**src/rtl/cpu_pkg.sv**
```systemverilog
// Shared definitions for the pipeline: fetch FSM encoding, NOP word, default reset PC.
package cpu_pkg;

   typedef enum logic [1:0] {
      FETCH = 2'd0,
      WAIT  = 2'd1,
      HOLD  = 2'd2
   } if_state_t;

   localparam logic [31:0] NOP_INSTR        = 32'h0000_0000;
   localparam logic [31:0] DEFAULT_RESET_PC = 32'h0000_0000;

   function automatic logic [31:0] next_word(input logic [31:0] addr);
      return addr + 32'd4;
   endfunction

endpackage

```
**src/rtl/if_skid_buf.sv**
```systemverilog
// One-entry parking slot for a fetch response that arrives while decode is stalled.
module if_skid_buf
   import cpu_pkg::*;
(
   input  logic        clk,
   input  logic        rst,
   input  logic        load,
   input  logic        clear,
   input  logic        inval,
   input  logic [31:0] load_instr,
   input  logic [31:0] load_pc,
   output logic        valid,
   output logic [31:0] instr,
   output logic [31:0] fetch_pc
);

   always_ff @(posedge clk) begin
      if (rst || clear) begin
         valid    <= 1'b0;
         instr    <= NOP_INSTR;
         fetch_pc <= '0;
      end else if (inval) begin
         valid <= 1'b0;
      end else if (load) begin
         valid    <= 1'b1;
         instr    <= load_instr;
         fetch_pc <= load_pc;
      end
   end

endmodule

```
**src/rtl/if_stage.sv**
```systemverilog
// Instruction fetch: owns the PC, single-outstanding imem requests, delay-slot aware redirect.
// Optional IF_PERF_CNT_EN adds delivered-instruction and stall-cycle counters.
module if_stage
   import cpu_pkg::*;
#(
   parameter logic [31:0] RESET_PC = DEFAULT_RESET_PC
) (
   input  logic        clk,
   input  logic        rst,
   output logic        imem_req,
   output logic [31:0] imem_addr,
   input  logic        imem_gnt,
   input  logic        imem_rvalid,
   input  logic [31:0] imem_rdata,
   input  logic        stall_if,
   input  logic        redirect,
   input  logic [31:0] redirect_addr,
   output logic [31:0] instr_r,
   output logic [31:0] pc_plus_1_if_r,
   output logic        instr_valid_if_r
`ifdef IF_PERF_CNT_EN
   ,
   output logic [31:0] perf_fetch_cnt,
   output logic [31:0] perf_stall_cnt
`endif
);

   if_state_t   state;
   logic [31:0] pc, fetch_pc, redir_pc;
   logic        redir_pend, squash;

   logic        sk_valid;
   logic [31:0] sk_instr, sk_pc;

   logic        redir_early, redir_late, gnt_fire, resp_bad, hold_bad;
   logic        deliver, sk_load, sk_clear, sk_inval;
   logic [31:0] dlv_instr, dlv_pc;

   // pc == pc_plus_1_if_r means the delay slot has not been granted yet
   always_comb begin
      redir_early = redirect && (pc == pc_plus_1_if_r);
      redir_late  = redirect && (pc != pc_plus_1_if_r);
      imem_req    = !rst && ((state == FETCH) ||
                    (state == WAIT && imem_rvalid && !stall_if && !squash));
      imem_addr   = pc;
      gnt_fire    = imem_req && imem_gnt;
      resp_bad    = squash || (redir_late && (fetch_pc != pc_plus_1_if_r));
      hold_bad    = redir_late && (sk_pc != pc_plus_1_if_r);
      deliver     = 1'b0;
      dlv_instr   = imem_rdata;
      dlv_pc      = fetch_pc;
      sk_load     = 1'b0;
      sk_clear    = 1'b0;
      sk_inval    = 1'b0;
      case (state)
         WAIT: begin
            if (imem_rvalid && !resp_bad) begin
               if (stall_if) sk_load = 1'b1;
               else          deliver = 1'b1;
            end
         end
         HOLD: begin
            if (hold_bad) begin
               sk_inval = 1'b1;
            end else if (!stall_if && sk_valid) begin
               deliver   = 1'b1;
               dlv_instr = sk_instr;
               dlv_pc    = sk_pc;
               sk_clear  = 1'b1;
            end
         end
         default: ;
      endcase
   end

   always_ff @(posedge clk) begin
      if (rst) begin
         state      <= FETCH;
         pc         <= RESET_PC;
         fetch_pc   <= RESET_PC;
         redir_pc   <= RESET_PC;
         redir_pend <= 1'b0;
         squash     <= 1'b0;
      end else begin
         if (redir_late)
            pc <= redirect_addr;
         else if (gnt_fire)
            pc <= redir_early ? redirect_addr : (redir_pend ? redir_pc : next_word(pc));

         if (gnt_fire) begin
            fetch_pc   <= pc;
            redir_pend <= 1'b0;
         end else if (redir_early) begin
            redir_pend <= 1'b1;
            redir_pc   <= redirect_addr;
         end

         // a grant in a late-redirect cycle fetched the old path, so it is squashed
         case (state)
            FETCH: begin
               if (gnt_fire) begin
                  state  <= WAIT;
                  squash <= redir_late;
               end
            end
            WAIT: begin
               if (imem_rvalid) begin
                  if (gnt_fire) begin
                     state  <= WAIT;
                     squash <= redir_late;
                  end else if (!resp_bad && stall_if) begin
                     state <= HOLD;
                  end else begin
                     state  <= FETCH;
                     squash <= 1'b0;
                  end
               end else if (redir_late && (fetch_pc != pc_plus_1_if_r)) begin
                  squash <= 1'b1;
               end
            end
            HOLD: begin
               if (hold_bad || !stall_if || !sk_valid) state <= FETCH;
            end
            default: state <= FETCH;
         endcase
      end
   end

   always_ff @(posedge clk) begin
      if (rst) begin
         instr_r          <= NOP_INSTR;
         pc_plus_1_if_r   <= RESET_PC;
         instr_valid_if_r <= 1'b0;
      end else if (!stall_if) begin
         if (deliver) begin
            instr_r          <= dlv_instr;
            pc_plus_1_if_r   <= next_word(dlv_pc);
            instr_valid_if_r <= 1'b1;
         end else begin
            instr_r          <= NOP_INSTR;
            instr_valid_if_r <= 1'b0;
         end
      end
   end

   if_skid_buf u_skid (
      .clk        (clk),
      .rst        (rst),
      .load       (sk_load),
      .clear      (sk_clear),
      .inval      (sk_inval),
      .load_instr (imem_rdata),
      .load_pc    (fetch_pc),
      .valid      (sk_valid),
      .instr      (sk_instr),
      .fetch_pc   (sk_pc)
   );

`ifdef IF_PERF_CNT_EN
   always_ff @(posedge clk) begin
      if (rst) begin
         perf_fetch_cnt <= '0;
         perf_stall_cnt <= '0;
      end else begin
         if (deliver)  perf_fetch_cnt <= perf_fetch_cnt + 32'd1;
         if (stall_if) perf_stall_cnt <= perf_stall_cnt + 32'd1;
      end
   end
`endif

endmodule

```
**config.mk**
```make
export PLATFORM = ihp-sg13g2
export DESIGN_NAME = if_stage
export DESIGN_NICKNAME = d
export VERILOG_FILES = /design/src/rtl/cpu_pkg.sv /design/src/rtl/if_skid_buf.sv /design/src/rtl/if_stage.sv
export SDC_FILE = /design/constraint.sdc
export NUM_CORES = 1
export LEC_CHECK = 0
export ABC_CLOCK_PERIOD_IN_PS = 4600
export BUFFER_PORTS_ARGS = -buffer_cell sg13g2_buf_2
export CAP_MARGIN = 0
export CORE_UTILIZATION = 45
export DETAILED_ROUTE_END_ITERATION = 16
export PLACE_DENSITY = 0.65
export SETUP_SLACK_MARGIN = 0.1
export SYNTH_ARGS = -nofsm -noshare
export SYNTH_HDL_FRONTEND = slang
export SYNTH_SLANG_ARGS = --single-unit
```
**constraint.sdc**
```tcl
create_clock -name clk -period 4.6 [get_ports clk]
set_clock_uncertainty 0.15 [all_clocks]
set_input_delay 1.38 -clock clk [delete_from_list [all_inputs] [get_ports clk]]
set_output_delay 1.38 -clock clk [all_outputs]
set_load 0.03 [all_outputs]
```
# == Yosys cells after proc, flatten, opt, wreduce, memory -nomap -nowiden ==
# Index checks and enable logic that the tools add are counted.
# totals
word_cells,95
register_bits,230
# op_classes
eq_ne,11
add_sub_neg,2
n_reduce_logical,32
bitwise_logic,3
mux,35
# ops
operator,count
32-bit two-way mux,11
32-bit != test,3
32-bit by 3-bit adder with 32-bit output (second input constant),2
32-bit == test,1
1-bit two-way mux,16
1-bit logical AND,12
2-bit two-way mux,5
2-bit != test (second input constant),3
2-bit case mux with 3 select lines,1
2-bit AND reduction,3
1-bit zero test,5
1-bit logical OR,5
4-bit != test (second input constant),1
1-bit case mux with 2 select lines,2
4-bit AND reduction,1
2-bit nonzero test,2
2-bit OR reduction,2
3-bit by 2-bit != test with 1-bit output (second input constant),1
1-bit NOT,3
3-bit AND reduction,1
2-bit by 1-bit == test with 1-bit output (second input constant),1
2-bit == test (second input constant),1
2-bit zero test,1

# == Depth between registers and ports, before layout ==
# Gate-level depths: netlist (run 1).
# logic_depth
depth_word,10
depth_mapped,16

# == Hierarchy ==
# A second synthesis (run 1) with hierarchy kept.
# hier_totals
hier_cells,1531
hier_area_um2,24774.2
# modules_own_cells
module,n_inst,area_per_inst_um2,cells_per_inst
if_stage,1,18931.9,1247
if_skid_buf,1,5842.4,284

# == Worst setup path after synthesis (run 1) ==
# Ideal clock, no wire load.
# synth_path
path_kind,input -> output
from,input imem_rvalid
to,output imem_req
n_path_buf,0
required_ps,3070
setup_slack_ps,1052
path_stages,4
t_arrival_ps,2018
path_cell_list,nor2b_1 > nor2b_1 > nor2b_1 > nor3_1
# synth_via
elab_chain_cells,5
# synth_rtl
element,line,source
start: declaration,if_stage.sv:13,"input logic imem_rvalid,"
1-bit logical AND (3 in a row),if_stage.sv:44,(state == WAIT && imem_rvalid && !stall_if && !squash));
1-bit logical OR,if_stage.sv:43,imem_req = !rst && ((state == FETCH) ||
1-bit logical AND,if_stage.sv:43,
end: declaration,if_stage.sv:10,"output logic imem_req,"
# No other way between the ends.

# == Worst setup path in the final report (run 1) ==
# Ends and elaborated chain as after synthesis.

==> results by group, run 1 <==
Drt
  • Metal4 routed WL: 1510 um
  • Metal3 WL post-DR: 26,200 um
  • Drt wl/cell: 28.4 um
  • Post-route ant nets: 0
  • Routed via count: 11.8k
  • Metal2 WL: 28,800 um
  • DRC violations left: 0
  • Final wirelength: 56,500 um
  • Via density: 5.93
  • First drt pass iteration count: 5
  • DR iter-0 viols: 616

Clock network
  • Postcts setup bufs: 0
  • CTS tree: done
  • Sinks on Clock Net: 230
  • TritonCTS Buffers: 38
  • CTS Hold Bufs: 0
  • Gates resized, CTS repair: 0
  • Later-pin clock latency in the skew report: 0.31 ns
  • Htree depth: 3
  • Clock transition at path regs: 0.03 ns
  • Root Driver: buf_8
  • CTS Buffer Depth: 3

Power
  • Power Internal: 4.03 mW
  • Total power: 4.90 mW
  • Reg power frac: 0.576
  • Pwr dens: 172 nW/um^2
  • Comb pwr share: 0.062
  • Worst VDD drop: 5.36 mV
  • Sw power: 0.874 mW
  • Leak: 1600 nW
  • Sw Share: 0.178
  • Clk network pwr share: 0.362

Logic synthesis
  • Synth area leaders: dfrbpq_1, nand2_1, a21oi_1
  • Most frequent cell after synthesis: nand2_1
  • Yosys Warn Count: 1
  • Post-Syn Area per Cell: 15.4 sq um
  • Synth area leader: dfrbpq_1
  • Count of cell types in the netlist: 33
  • Area share of the leading cell type in the synthesized netlist: 0.469
  • Register area share after synthesis: 0.469
  • Cells after synthesis: 1,558
  • Most used flip-flop cell after synthesis: dfrbpq_1
  • FF+latch count, synth: 230
  • Commonest cells in the netlist: nand2_1, dfrbpq_1, a21oi_1, buf_1, xnor2_1
  • Cell Area, Synth: 24,000 sq um

Timing
  • Hold Fails Final Rpt: 0
  • Crit path time final: 3.66 ns
  • Max Clk Rate: 274 MHz
  • Unrepaired setup endpoints after global routing: no
  • Tightest Pin Transition: 0.522 ns
  • Final setup TNS: 0 ns
  • Max-slew violation count: 0
  • Pins over their fanout limit: 0
  • Final Cycle Share: 0.795
  • Final setup fails: 0
  • Slew margin rel.: 0.792

Place
  • Gpl congestion: 0.524
  • Hpwl dp: 45,300 um
  • Port bufs: 167

Global route
  • Total gr overflow: 0
  • Initial antenna violation count: 0
  • Vias in the first global route: 12.2k
  • Tot GR Track Use: 0.105
  • Largest net degree at the start of global routing: 9
  • First-pass GRT wire length: 86,300 um

Setup path
  • CP startpoint: imem_rvalid
  • R2r setup slk: 1.37 ns
  • Worst flop-to-flop path startpoint: imem_addr[20]
  • CP Launch Type: input port
  • R2R cell count: 12
  • Setup crit end: imem_req
  • WS Path Type: in2out
  • CP Data Arrival Time: 2.13 ns
  • Endpoint class of the critical path: primary output
  • Critical Path RT: 3.07 ns
  • Capturing point of the worst reg2reg path: pc_plus_1_if_r[28]
  • Crit path max fanout: 4

Worst hold path
  • Hold crit path type: reg2reg

Floorplanning
  • Core Region: 52,300 sq um
  • Well Taps: 0
  • I/O Pins: 168
  • Die W: 266 um
  • Die ar.: 70,800 sq um
  • Row count: 60
  • Vertical die dimension: 266 um
  • Initial Utilization: 0.460

Run
  • Max_cap viols: 0

Cells and area
  • Antenna diode count: 0
  • Fraction of layout cells with a size suffix above 1: 0.111
  • Layout Nets: 2,060
  • Filler cells: 3,002
  • Area grow syn2layout: 19.0%

Outcome
  • Status: finished, final reports clean
## flip-flops by register name, indices dropped and copies added (netlist names)
name,count
fetch_pc,32
imem_addr,32
instr_r,32
instr_valid_if_r,1
pc_plus_1_if_r,32
redir_pc,32
redir_pend,1
squash,1
state,2
u_skid.fetch_pc,32
u_skid.instr,32
u_skid.valid,1
## critical path, cell delays in order
cell and delay [ns]:
buf_2 0.07, nor2b_1 0.15, nor2b_1 0.16, nor2b_1 0.05, nor3_1 0.14, buf_2 0.17
## layout by cell type, fill, tap and decap left out, types with 11 or more instances in the layout
cell type / count
nand2_1: 338
dfrbpq_1: 230
tiehi: 230
a21oi_1: 199
buf_2: 171
buf_1: 139
xnor2_1: 110
o21ai_1: 104
nand3_1: 63
a22oi_1: 50
nor2_1: 50
and2_1: 42
nand4_1: 34
mux2_1: 33
buf_16: 32
nor3_1: 19
inv_1: 17
nand2b_1: 14
a21o_1: 14
and3_1: 13
xor2_1: 12
nor2b_1: 11
a221oi_1: 11
## worst min path at each step
| stage | startpoint | endpoint | slack (ns) | depth (start not counted) |
|---|---|---|---|---|
| 3_3_place_gp | redir_pc[9] | redir_pc[9] | 0.14 | 2 |
| 4_1_cts | redir_pc[23] | redir_pc[23] | 0.15 | 2 |
| 6_report | redir_pc[3] | redir_pc[3] | 0.15 | 2 |
| 3_5_place_dp | redir_pc[23] | redir_pc[23] | 0.14 | 2 |
| 5_1_grt | redir_pc[1] | redir_pc[1] | 0.16 | 2 |
| 2_1_floorplan | redir_pc[30] | redir_pc[30] | 0.13 | 2 |
## cell families (layout without fill, tap and decap cells)
family / Yosys count / after routing / share of synthesized area
other: 1 / 230 / 0.000302
buffers and inverters: 165 / 370 / 0.0599
muxes: 33 / 33 / 0.0249
DFF: 230 / 230 / 0.469
and+or+nand+nor: 629 / 629 / 0.221
AOI/OAI and AO/OA: 378 / 378 / 0.151
xor gates and xnor gates: 122 / 122 / 0.0738
## metrics by stage
stage	instances	cell area, sq um	hold slack [ns]	util	setup WS, ns
3_5_place_dp	1950	26900	0.142	0.515	0.817
3_3_place_gp	1950	26900	0.139	0.515	0.897
2_1_floorplan	1787	25700	0.126	-	1.05
6_report	1992	28600	0.149	0.547	0.944
5_1_grt	1992	28600	0.161	0.547	0.879
4_1_cts	1992	28600	0.149	0.547	0.957
## per-layer routing
metal,track usage,vias up,share of wire
Metal3,0.175,237,0.46
Metal4,0.00293,2,0.027
Metal2,0.248,5456,0.51
Metal1,-,6127,-
Metal5,0,-,0.00023
## layout make-up
class,count,area [sq um],share of cell area
timing repair buffer,311,2570,0.0901
multi-input combinational,1162,11300,0.395
inverter,17,92.5,0.00324
clock inverter,1,7.26,0.000254
sequential,230,11300,0.394
tie,230,1670,0.0584
clock buffer,41,1660,0.0582
## power by group through the flow
stage                     Sequential [mW]  Combinational [mW]  Clock (mW)
after floorplan                      2.84               0.198           0
after global placement               2.84               0.298           0
after detailed placement             2.84               0.300           0
after CTS                            2.82               0.302        1.79
after global routing                 2.83               0.338        1.87
final                                2.82               0.305        1.78
(Power assumes the default switching activity.)
==> run 2, diff against run 1 <==
Settings changed: ABC_CLOCK_PERIOD_IN_PS 4600 to 3800.
Clock period 4.6 ns to 3.8 ns, I/O delays scaled along.
==> run 2 against run 1 <==
Compared with the run above:
- clock power grew 21%
- die area is the same
- first-iteration DRC count grew 4.1%
- hold slack lost 0.0013 ns
- via count grew 1.2%
- critical endpoint unchanged
- largest power group unchanged
==> results by group, run 2 (synthesis results as in run 1) <==
Cells and area
  • Most frequent cells in the layout: nand2_1, dfrbpq_1, tiehi
  • Layout Nets: 2,078
  • Antenna diode count: 0
  • Filler cells: 3,002
  • Sequential Area: 11,300 sq um
  • Fraction of layout cells with a size suffix above 1: 0.111
  • Area grow syn2layout: 19.6%
  • Multi-input gate area: 11,300 sq um
  • Final std cells w/o fill: 2,010
  • Commonest non-fill, non-tap cell in the layout: nand2_1

Drt
  • Metal2 WL: 29,300 um
  • DR iter-0 viols: 641
  • Post-route ant nets: 0
  • Final wirelength: 57,000 um
  • Drt wl/cell: 28.3 um
  • Via density: 5.95
  • Top Layer Used: Metal5
  • First drt pass iteration count: 5
  • DRC violations left: 0
  • Routed via count: 12.0k
  • Metal3 WL post-DR: 26,100 um
  • Metal4 routed WL: 1460 um

Floorplanning
  • Well Taps: 0
  • Core Region: 52,300 sq um
  • Die W: 266 um
  • I/O Pins: 168
  • Vertical die dimension: 266 um
  • Initial Utilization: 0.460
  • Row count: 60
  • Die ar.: 70,800 sq um

Timing
  • Final setup fails: 0
  • Hold Fails Final Rpt: 0
  • Unrepaired setup endpoints after global routing: no
  • Tightest Pin Transition: 0.425 ns
  • Final setup TNS: 0 ns
  • Crit path time final: 3.19 ns
  • Pins over their fanout limit: 0
  • Slew margin rel.: 0.831
  • Max-slew violation count: 0
  • Max Clk Rate: 313 MHz
  • Final Cycle Share: 0.840
  • Worst hold margin: 0.147 ns

Power
  • Worst VDD drop: 4.77 mV
  • Leak: 1590 nW
  • Pwr dens: 207 nW/um^2
  • Total power: 5.93 mW

Setup path
  • Top Family by Delay on Critical Path: simple AND/OR/NAND/NOR gates
  • CP bufs+invs: 2
  • CP Launch Type: input port
  • WS Path Type: in2out
  • Most used cell, CP: nor2b_1
  • Crit-path slowest cell: buf_2
  • Endpoint class of the critical path: primary output
  • Worst flop-to-flop path startpoint: imem_addr[20]
  • Crit path max fanout: 4
  • CP max stage delay: 0.18 ns
  • Crit path cell chain: buf_2, nor2b_1, nor2b_1, nor2b_1, nor3_1, buf_2
  • CP startpoint: imem_rvalid
  • Critical Path RT: 2.51 ns
  • CP Data Arrival Time: 1.90 ns

Clock network
  • Gates resized, CTS repair: 0
  • CTS tree: done
  • Sinks on Clock Net: 230
  • Htree depth: 3
  • Clock transition at path regs: 0.02 ns
  • CTS Buffer Depth: 3
  • TritonCTS Buffers: 38
  • CTS Hold Bufs: 0
  • Root Driver: buf_8
  • Postcts setup bufs: 0
  • Later-pin clock latency in the skew report: 0.30 ns

Global route
  • Initial antenna violation count: 0
  • Tot GR Track Use: 0.105
  • Total gr overflow: 0
  • Largest net degree at the start of global routing: 9
  • Vias in the first global route: 12.0k
  • First-pass GRT wire length: 86,200 um

Place
  • Gpl congestion: 0.515
  • Hpwl dp: 45,600 um
  • Port bufs: 167
  • Cell count after placement: 1,968

Worst hold path
  • Hold path start: u_skid.instr[13]
  • Hold crit path type: reg2reg

Run
  • Max_cap viols: 0

Outcome
  • Status: finished, final reports clean
-- run 2: cell count changes in the layout (fill, tap and decap cells not counted), sizes merged --
cell,previous run,this run
buf,352,370
-- run 2: cell type report --
class,instances,share of cell area
clock buffers,41,0.0579
flip-flops and latches,230,0.392
multi-input cells,1162,0.393
clock inverters,1,0.000253
inverters,17,0.00322
repair buffers,329,0.0946
tie cells,230,0.0581
-- run 2: per-layer routing --
layer,vias up,global-route usage
Metal1,6175,-
Metal2,5488,0.252
Metal3,296,0.173
Metal4,4,0.000792
Metal5,-,0
-- run 2: worst reg2reg max path: cells and delay by family, from the launching register on --
family          cells  stage delay [ns]
compound gates      4             0.58
flops               1             0.32
buf+inv             3             0.52
simple gates        5             1.16
xor+xnor            1             0.18
-- run 2: power breakdown --
group | switching (mW) | total (mW) | internal, mW
sequential | 0.0614 | 3.41 | 3.35
combinational | 0.244 | 0.373 | 0.129
clock | 0.749 | 2.15 | 1.40
total | 1.05 | 5.93 | 4.88
-- run 2: final timing paths --
| kind | to | depth (start not counted) | slack [ns] |
|---|---|---|---|
| setup / recovery | imem_req | 6 | 0.61 |
| hold / removal | u_skid.instr[13] | 2 | 0.15 |
| setup reg to reg | pc_plus_1_if_r[28] | 13 | 0.77 |
| hold reg to reg | u_skid.instr[13] | 2 | 0.15 |
-- run 2: per-stage QoR --
| stage | utilization | area (sq um) | worst slack, ns |
|---|---|---|---|
| after global routing | 0.550 | 28700 | 0.510 |
| after floorplan | - | 25700 | 0.732 |
| after CTS | 0.550 | 28700 | 0.607 |
| after detailed placement | 0.518 | 27000 | 0.468 |
| final | 0.550 | 28700 | 0.609 |
| after global placement | 0.518 | 27000 | 0.519 |
